<file path="src/rtl/fetch_unit.sv">
// fetch_unit -- three-cycle instruction fetch stage with a valid/ready
// handshake towards decode, branch redirect and a halt request.
//
// Ports:
//   clk           sole clock, all state changes on its rising edge
//   rst           synchronous active-high reset
//   mem_addr      word address to instruction RAM (equals pc)
//   mem_we        RAM write enable, tied low
//   mem_datain    RAM write data, tied to zero
//   mem_rdata     RAM read data, refreshed by the RAM on the falling edge
//   instr         fetched instruction word
//   instr_pc      address instr was fetched from
//   instr_valid   instr / instr_pc hold a valid instruction
//   instr_ready   decode accepts the instruction this cycle
//   branch_valid  one-cycle redirect request
//   branch_target redirect address
//   halt          level request to stop fetching
module fetch_unit #(
  parameter logic [15:0] RESET_PC = 16'h0000
) (
  input  logic        clk,
  input  logic        rst,
  output logic [15:0] mem_addr,
  output logic        mem_we,
  output logic [15:0] mem_datain,
  input  logic [15:0] mem_rdata,
  output logic [15:0] instr,
  output logic [15:0] instr_pc,
  output logic        instr_valid,
  input  logic        instr_ready,
  input  logic        branch_valid,
  input  logic [15:0] branch_target,
  input  logic        halt
);

  localparam logic [1:0] S_ADDR = 2'd0;  // address presented, RAM reads on negedge
  localparam logic [1:0] S_CAPT = 2'd1;  // RAM data stable, latch it
  localparam logic [1:0] S_HOLD = 2'd2;  // instruction offered to decode
  localparam logic [1:0] S_HALT = 2'd3;  // fetching stopped

  logic [1:0]  state;
  logic [15:0] pc;

  assign mem_addr   = pc;
  assign mem_we     = 1'b0;
  assign mem_datain = 16'h0000;

  always_ff @(posedge clk) begin
    if (rst) begin
      pc          <= RESET_PC;
      state       <= S_ADDR;
      instr       <= 16'h0000;
      instr_pc    <= 16'h0000;
      instr_valid <= 1'b0;
    end else if (branch_valid) begin
      pc <= branch_target;
      // While halted a redirect only moves pc; the halt level alone
      // decides when fetching resumes.
      if (state != S_HALT) begin
        instr_valid <= 1'b0;
        state       <= S_ADDR;
      end
    end else begin
      case (state)
        S_ADDR: state <= S_CAPT;
        S_CAPT: begin
          instr       <= mem_rdata;
          instr_pc    <= pc;
          instr_valid <= 1'b1;
          pc          <= pc + 16'd1;
          state       <= S_HOLD;
        end
        S_HOLD: begin
          if (instr_ready) begin
            instr_valid <= 1'b0;
            // Halt is only honoured at the point a new fetch would begin.
            state       <= halt ? S_HALT : S_ADDR;
          end
        end
        default: begin
          if (!halt) begin
            state <= S_ADDR;
          end
        end
      endcase
    end
  end

endmodule

</file>
<file path="config.mk">
export PLATFORM = ihp-sg13g2
export DESIGN_NAME = fetch_unit
export DESIGN_NICKNAME = d
export VERILOG_FILES = /design/src/rtl/fetch_unit.sv
export SDC_FILE = /design/constraint.sdc
export NUM_CORES = 1
export LEC_CHECK = 0
export BUFFER_PORTS_ARGS = -buffer_cell sg13g2_buf_2
export CORE_MARGIN = 20
export CORE_UTILIZATION = 35
export DETAILED_ROUTE_END_ITERATION = 7
export SKIP_LAST_GASP = 1
export SLEW_MARGIN = 20
export SYNTH_ARGS = -nofsm -noshare
export SYNTH_HDL_FRONTEND = slang
export SYNTH_SLANG_ARGS = --single-unit
</file>
<file path="constraint.sdc">
create_clock -name clk -period 3.9 [get_ports clk]
set_input_delay 0.78 -clock clk [delete_from_list [all_inputs] [get_ports clk]]
set_output_delay 0.78 -clock clk [all_outputs]
set_load 0.1 [all_outputs]
</file>
==> results of run 1 <==
## cells in the final DEF (no fill, tap or decap), drive strengths merged, types with 2 or more instances in the layout
master and instances:
nor4 2, a21oi 48, xor2 9, nor3 4
a22oi 2, inv 10, nor2 8, dfrbpq 51
tielo 17, xnor2 5, nand2 82, nor2b 3
tiehi 51, o21ai 12, and2 5, buf 115
a21o 2, nand4 2, nand3 6
## stage by stage
stage               power [mW]  utilization, %  area, sq um  hold slack (ns)  setup WS [ns]
finish                   1.108           46.84         5817           0.3017          2.357
global route             1.146           46.84         5817           0.3234          2.278
CTS                      1.117           46.84         5817           0.3060          2.330
detailed placement      0.9162           45.57         5659           0.2912          2.111
global placement        0.9144           45.57         5659           0.2832          2.171
floorplan               0.8799               -         5013           0.3279          2.318
## metal layers
| layer | vias up | GRT usage [%] | share of wire, % |
|---|---|---|---|
| Metal2 | 923 | 14.06 | 52 |
| Metal4 | 0 | 0 | 0.52 |
| Metal1 | 1200 | - | - |
| Metal3 | 6 | 9.926 | 47 |
| Metal5 | - | 0 | 0 |
## critical path: stages
cell	delay, ns
buf_2	0.10
inv_1	0.07
and2_1	0.17
buf_1	0.16
buf_1	0.19
nand2_1	0.09
a21oi_1	0.08
## flip-flops by register name (all words and copies together), names as in the netlist
signal	cells
instr	16
instr_pc	16
instr_valid	1
mem_addr	16
state	2
## logic make-up after synthesis
group           Yosys count  synth area share (%)
compound gates           64                 13.04
xor+xnor                 14                 4.482
buf+inv                  40                 6.723
flops                    51                 55.10
other cells               2                0.3201
simple gates            116                 20.33
## power by group through the flow
| stage | Combinational [mW] | Sequential (mW) | Clock [mW] |
|---|---|---|---|
| finish | 0.167 | 0.740 | 0.202 |
| floorplan | 0.0726 | 0.807 | 0 |
| global route | 0.178 | 0.740 | 0.228 |
| detailed placement | 0.167 | 0.750 | 0 |
| global placement | 0.165 | 0.749 | 0 |
| CTS | 0.167 | 0.739 | 0.210 |
## final cells by class
| class | count | area share (%) |
|---|---|---|
| sequential | 51 | 42.95 |
| multi-input combinational | 194 | 29.51 |
| timing repair buffer | 106 | 15.88 |
| tie | 68 | 8.484 |
| clock buffer | 9 | 2.246 |
| clock inverter | 5 | 0.4679 |
| inverter | 5 | 0.4679 |
## path summary, 6_finish.rpt
kind	endpoint	slack (ns)	cells after the start
hold reg to reg	instr[2]	0.30	2
setup reg to reg	mem_addr[15]	2.42	6
hold / removal	instr[2]	0.30	2
setup / recovery	instr_pc[8]	2.36	7
==> results.yml, run 1 <==
run_status:
  outcome: "completed"
synthesis:
  synth_area_leaders: "dfrbpq_1, nand2_1, a21oi_1"
  synth.most_common_cell: "nand2_1"
  avgSynthCellArea_sq_um: 15.80
  synth_top_area_cell: "dfrbpq_1"
  synth_ff_type: "dfrbpq_1"
  ys_ff_latch: 51
  synth.yosys.warnings: 1
  synth_cell_type_count: 26
  netlist_top_cells_count: "nand2_1, dfrbpq_1, a21oi_1, buf_1, o21ai_1"
  syn_area_sq_um: 4534
  synthCells: 287
  yosysSeqAreaShare_pct: 55.10
  synth_top_area_share_pct: 55.10
die:
  die-width_um: 153.8
  num_rows: 29
  nWellTaps: 0
  core_area_sq_um: 12420
  initial_core_util_pct: 36.51
  dieArea_sq_um: 23660
  ios: 103
  die_y_um: 153.8
worst_setup_path:
  required_ns: 4.00
  path_max_fanout: 8
  endpoint_kind: "flip-flop"
  reg2reg_from: "state[0]"
  cp-start-kind: "primary input"
  crit_path_start: "branch_valid"
  path_class: "in -> reg"
  worstPathArrival_ns: 1.64
global_routing:
  first_global_vias: 2307
  grt_pass1_wl_mm: 15.60
  overflow: 0
  antenna_found_initial: 0
  grt_start_max_net_pins: 9
  grt.total_usage_pct: 5.878
power_and_ir_drop:
  pwr-share-clk_pct: 18.2
  p_leak_nw: 425.1
  p_int_mw: 0.8500
  p_sw_mw: 0.2579
  power_density_nw_per_um2: 190.5
  ir_worst_vdd_mv: 3.002
  power_switching_share_pct: 23.27
  power_frac_comb_pct: 15.1
  p_seq_share_pct: 66.7
cts:
  cts-root-buf: "buf_4"
  clk_latency_ns: 0.23
  cts_made_buffers: 9
  cts_tree: "done"
  ctsHoldBuffers: 0
  cts_resized: 0
  htreeDepth: 3
  postCtsSetupBuffers: 0
  numClockSinks: 51
  clockBufferDepth: 2
  clk_pin_slew_ns: 0.05
drt:
  drt-initial-drc-count: 106
  dr_wl_metal3_mm: 4.734
  vias: 2129
  avgRoutedWirePerCell_um: 22.97
  viasPerCell: 4.861
  drc: 0
  wirelength_mm: 10.06
  antenna_left: 0
  dr_wl_metal4_um: 52
  drt-metal2-wl_mm: 5.272
  firstDrtPassIters: 4
final_layout:
  seq_area_sq_um: 2498
  antenna_cells: 0
  final_nets: 472
  multiInputGateArea_sq_um: 1716
  area.growth.synth_to_final_pct: 28.29
  final_layout_size_suffix_gt1_share_pct: 21.92
  nFillCells: 796
  finalNonFillerCells: 438
sta:
  finalSetupViolCount: 0
  rsz0062_at_grt: "no"
  relSlewSlack_pct: 88.68
  fin_setup_tns_ns: 0
  drv_fanout: 0
  slew_violations: 0
  fin_skew_ns: 0.004092
  fin_crit_ns: 1.543
  hold_violations: 0
  tightestPinTransition_ns: 0.2837
  max_freq_mhz: 648.1
  fin_crit_sh_pct: 39.56
min_path:
  min_from: "instr[2]"
  hold_path.class: "reg -> reg"
run:
  cap_viol_max_count: 0
placement:
  placed_cells: 424
  routabilityCongestion: 0.5418
  place_hpwl_mm: 8.426
  portBuffers: 85
Power figures use the tool's default switching activity.
==> inputs of run 2 (changes only) <==
- clock period: 3.9 -> 1.3 ns (I/O delays scaled with it)
==> run 2 against run 1 <==
  * Final area is 1.5% higher
  * Clock skew is 0.0023 ns higher
  * Register-to-register slack worse by 2.3 ns
  * Via count is 0.85% lower
  * First-iteration DRC count fell by 18%
  * Clock power increased to 3.2 times the previous value
  * Flip-flop and latch count did not move
  * Worst setup slack worse by 2.3 ns
  * Total power grew to 3.0 times the previous value
  * Die area unchanged
  * Critical path type is now reg -> reg
==> results.yml, run 2 (same netlist as run 1, synthesis figures left out) <==
run_status:
  outcome: "completed"
die:
  ios: 103
  nWellTaps: 0
  die-width_um: 153.8
  dieArea_sq_um: 23660
  initial_core_util_pct: 36.51
  die_y_um: 153.8
  num_rows: 29
  core_area_sq_um: 12420
worst_setup_path:
  crit_path_cell_trace: "nand3b_1 -> nor4_2 -> buf_2 -> nand4_1 -> xor2_1 -> a21oi_1"
  cp_num_buf_inv: 1
  crit_slowest_cell: "dfrbpq_1"
  required_ns: 1.40
  worstPathArrival_ns: 1.30
  endpoint_kind: "flip-flop"
  path_class: "reg -> reg"
  cp-start-kind: "flip-flop"
  path_max_fanout: 8
  cp_top_family: "simple AND/OR/NAND/NOR gates"
  max_stage_delay_ns: 0.25
sta:
  max_freq_mhz: 834.7
  finalSetupViolCount: 0
  relSlewSlack_pct: 91.13
  tightestPinTransition_ns: 0.2224
  fin_skew_ns: 0.006415
  fin_setup_tns_ns: 0
  rsz0062_at_grt: "yes"
  hold_violations: 0
  fin_crit_ns: 1.198
  fin_crit_sh_pct: 92.15
  drv_fanout: 0
  slew_violations: 0
global_routing:
  overflow: 0
  grt.total_usage_pct: 5.878
  first_global_vias: 2245
  grt_pass1_wl_mm: 15.47
  antenna_found_initial: 0
  grt_start_max_net_pins: 9
power_and_ir_drop:
  ir_worst_vdd_mv: 24.28
  p_int_mw: 2.575
  power_switching_share_pct: 23.51
  p_leak_nw: 426.7
  p_sw_mw: 0.7914
  power_frac_comb_pct: 15.1
  pwr-share-clk_pct: 19.0
  p_seq_share_pct: 66.0
  power_density_nw_per_um2: 570.0
final_layout:
  nFillCells: 772
  area.growth.synth_to_final_pct: 30.25
  seq_area_sq_um: 2513
  finalNonFillerCells: 445
  multiInputGateArea_sq_um: 1727
  antenna_cells: 0
  postLayoutCellArea_sq_um: 5906
  layout_commonest_cell: "buf_2"
  final_nets: 477
  final_cell_mix: "buf_2, nand2_1, tiehi, a21oi_1, dfrbpq_1"
  final_layout_size_suffix_gt1_share_pct: 25.17
drt:
  dr_wl_metal3_mm: 4.890
  drt-initial-drc-count: 87
  drc: 0
  antenna_left: 0
  wirelength_mm: 10.14
  drt-metal2-wl_mm: 5.164
  dr_wl_metal4_um: 83
  firstDrtPassIters: 4
  avgRoutedWirePerCell_um: 22.78
  viasPerCell: 4.744
  vias: 2111
placement:
  place_hpwl_mm: 8.389
  placed_area_sq_um: 5712
  routabilityCongestion: 0.5321
  placed_cells: 428
  portBuffers: 85
cts:
  clockBufferDepth: 2
  clk_pin_slew_ns: 0.05
  cts_tree: "done"
  htreeDepth: 3
  cts-root-buf: "buf_4"
  numClockSinks: 51
  cts_made_buffers: 9
  clk_latency_ns: 0.23
  ctsHoldBuffers: 0
min_path:
  hold_path.class: "in -> reg"
run:
  cap_viol_max_count: 0
run 2: cell count changes in the layout (fill, tap and decap cells not counted):
cell      before  now
inv_2          0    1
buf_1         21   22
inv_1         10    9
dfrbpq_2       0    8
nor4_2         1    2
nor4_1         1    0
dfrbpq_1      51   43
buf_2         85   91
run 2: final timing paths:
check	endpoint	cells after the start	slack, ns	from
hold reg to reg	instr_pc[2]	2	0.30	instr_pc[2]
setup reg to reg	mem_addr[15]	6	0.10	state[0]
hold / removal	instr[12]	3	0.20	mem_rdata[12]
setup / recovery	mem_addr[15]	6	0.10	state[0]
run 2: repair_timing:
action / in CTS / in global routing
setup endpoints to repair: 0 / 15
resized for setup: 0 / 3
setup buffers: 0 / 1
run 2: layer usage:
layer | track usage [%] | part of all wire (%) | up-vias
Metal1 | - | - | 1207
Metal2 | 14.11 | 51 | 890
Metal3 | 9.882 | 48 | 14
Metal4 | 0 | 0.82 | 0
Metal5 | 0 | 0 | -
run 2: final cells by class:
cell class                 instances  share of cell area (%)
inverter                           5                  0.4916
multi-input combinational        194                   29.25
clock inverter                     5                  0.4608
tie                               68                   8.356
clock buffer                      11                   2.458
sequential                        51                   42.55
timing repair buffer             111                   16.44
run 2: power by group through the flow:
stage | logic, mW | clock network [mW] | registers [mW]
floorplan | 0.218 | 0 | 2.43
global placement | 0.503 | 0 | 2.25
detailed placement | 0.505 | 0 | 2.25
CTS | 0.505 | 0.673 | 2.22
global route | 0.537 | 0.719 | 2.22
finish | 0.507 | 0.639 | 2.22
run 2: per-stage QoR:
step                      utilization (%)  setup slack [ns]  hold slack (ns)  total power [mW]
final                               47.56            0.1020           0.1952             3.367
after global routing                47.56          -0.01672           0.1718             3.480
after CTS                           47.38           0.03861           0.1838             3.398
after detailed placement            46.00           0.06219           0.2871             2.757
after global placement              46.00            0.1196           0.2824             2.752
after floorplan                         -          -0.03335           0.3279             2.645
run 2: worst min-delay path: cells and delay by family:
family,cells,cell delay [ns]
AO/OA/AOI/OAI,1,0.05
AND/OR/NAND/NOR,1,0.03
buffers and inverters,1,0.06
==> inputs of run 3 (changes only) <==
- CORE_UTILIZATION: 35 -> 45
- PLACE_DENSITY: default -> 0.77
==> run 3 against run 2 <==
  * Final area up 0.12%
  * Die area down 17%
  * Non-clock buffer count grew 3
  * Worst hold slack improved by 0.0067 ns
  * Maximum frequency is 3.0% lower
  * Core utilization up 15 points
  * Critical path depth is the same
  * Count of clock-buffer cells in the layout did not move
  * Worst setup slack worse by 0.037 ns
  * Critical endpoint is now mem_addr[6]
  * Via count grew 5.1%
  * Final cell count is 0.67% higher
==> results.yml, run 3 (same netlist as run 1, synthesis figures left out) <==
run_status:
  outcome: "completed"
drt:
  drt-metal2-wl_mm: 5.149
  antenna_left: 0
  firstDrtPassIters: 4
  dr_wl_metal4_um: 224
  wirelength_mm: 9.894
  vias: 2219
  dr_wl_metal3_mm: 4.520
  drc: 0
  drt-initial-drc-count: 150
  avgRoutedWirePerCell_um: 22.08
  viasPerCell: 4.953
global_routing:
  grt_pass1_wl_mm: 14.85
  grt.total_usage_pct: 6.888
  overflow: 0
  first_global_vias: 2268
  antenna_found_initial: 0
  grt_start_max_net_pins: 9
final_layout:
  area.growth.synth_to_final_pct: 30.41
  antenna_cells: 0
  final_nets: 480
  finalNonFillerCells: 448
  layout_commonest_cell: "buf_2"
  nFillCells: 524
  final_layout_size_suffix_gt1_share_pct: 24.33
  final_cell_mix: "buf_2, nand2_1, tiehi, a21oi_1, dfrbpq_1"
sta:
  finalSetupViolCount: 0
  rsz0062_at_grt: "yes"
  fin_crit_ns: 1.235
  slew_violations: 0
  hold_violations: 0
  max_freq_mhz: 809.6
  fin_skew_ns: 0.007589
  fin_ws_ns: 0.06485
  fin_crit_sh_pct: 95.01
  drv_fanout: 0
  relSlewSlack_pct: 89.86
  fin_setup_tns_ns: 0
  tightestPinTransition_ns: 0.2542
die:
  die-width_um: 140.4
  core_area_sq_um: 9435
  ios: 103
  die_y_um: 140.4
  initial_core_util_pct: 48.06
  dieArea_sq_um: 19710
  num_rows: 25
  nWellTaps: 0
cts:
  htreeDepth: 3
  cts_resized: 0
  numClockSinks: 51
  cts_made_buffers: 9
  clk_latency_ns: 0.23
  ctsHoldBuffers: 0
  cts_tree: "done"
  clockBufferDepth: 2
  clk_pin_slew_ns: 0.05
  cts-root-buf: "buf_4"
  postCtsSetupBuffers: 0
worst_setup_path:
  required_ns: 1.40
  cp-start-kind: "flip-flop"
  endpoint_kind: "flip-flop"
  path_class: "reg -> reg"
  path_max_fanout: 6
  worstPathArrival_ns: 1.34
placement:
  dp_slack_ns: 0.08165
  portBuffers: 85
  place_hpwl_mm: 8.276
  placed_cells: 432
  routabilityCongestion: 0.5494
power_and_ir_drop:
  ir_worst_vdd_mv: 5.719
  p_int_mw: 2.577
  power_density_nw_per_um2: 567.6
  p_seq_share_pct: 66.1
  p_sw_mw: 0.7795
  power_mw: 3.356
  pwr-share-clk_pct: 18.7
  power_switching_share_pct: 23.23
  p_leak_nw: 241.6
  power_frac_comb_pct: 15.2
run:
  cap_viol_max_count: 0
min_path:
  hold_path.class: "in -> reg"
==> run 3: cell types whose count changed in the layout (fill, tap and decap cells not counted), sizes merged <==
cell,delta
buf,+3
==> run 3: power by group through the flow <==
stage | Combinational, mW | Clock, mW | Sequential [mW]
detailed placement | 0.507 | 0 | 2.25
global placement | 0.503 | 0 | 2.25
floorplan | 0.218 | 0 | 2.43
global route | 0.542 | 0.706 | 2.22
CTS | 0.508 | 0.645 | 2.22
finish | 0.511 | 0.627 | 2.22
==> run 3: layer usage <==
layer   up-vias  GRT usage [%]  part of all wire [%]
Metal5        -              0                     0
Metal4        0              0                   2.3
Metal3       36          10.82                    46
Metal2      972          17.57                    52
Metal1     1211              -                     -
==> run 3: final timing paths <==
kind | startpoint | slack (ns) | end | cells past startpoint
setup / recovery | mem_addr[0] | 0.06 | mem_addr[6] | 6
hold / removal | mem_rdata[5] | 0.20 | instr[5] | 3
setup reg to reg | mem_addr[0] | 0.06 | mem_addr[6] | 6
hold reg to reg | instr[3] | 0.30 | instr[3] | 2
==> run 3: area by class of cell <==
cell class              count  area [sq um]  share of cell area [%]
flip-flops and latches     51          2513                   42.50
multi-input cells         194          1716                   29.03
clock inverters             5         27.22                  0.4603
repair buffers            114         988.8                   16.72
tie cells                  68         493.5                   8.346
clock buffers              11         145.2                   2.455
inverters                   5         29.03                  0.4909
==> run 3: metrics by stage <==
stage	hold slack, ns	utilization [%]	area, sq um
2_1_floorplan	0.3279	-	5030
3_3_place_gp	0.2851	60.81	5737
3_5_place_dp	0.2906	60.81	5737
4_1_cts	0.1891	62.63	5910
5_1_grt	0.1815	62.67	5913
6_report	0.2019	62.67	5913
==> run 3: critical path, stage by stage (launching register included) <==
cell and delay (ns):
dfrbpq_2 0.23, nand3b_1 0.16, buf_1 0.16, nor4_1 0.25
xor2_1 0.16, nand2_1 0.07, a21oi_1 0.08
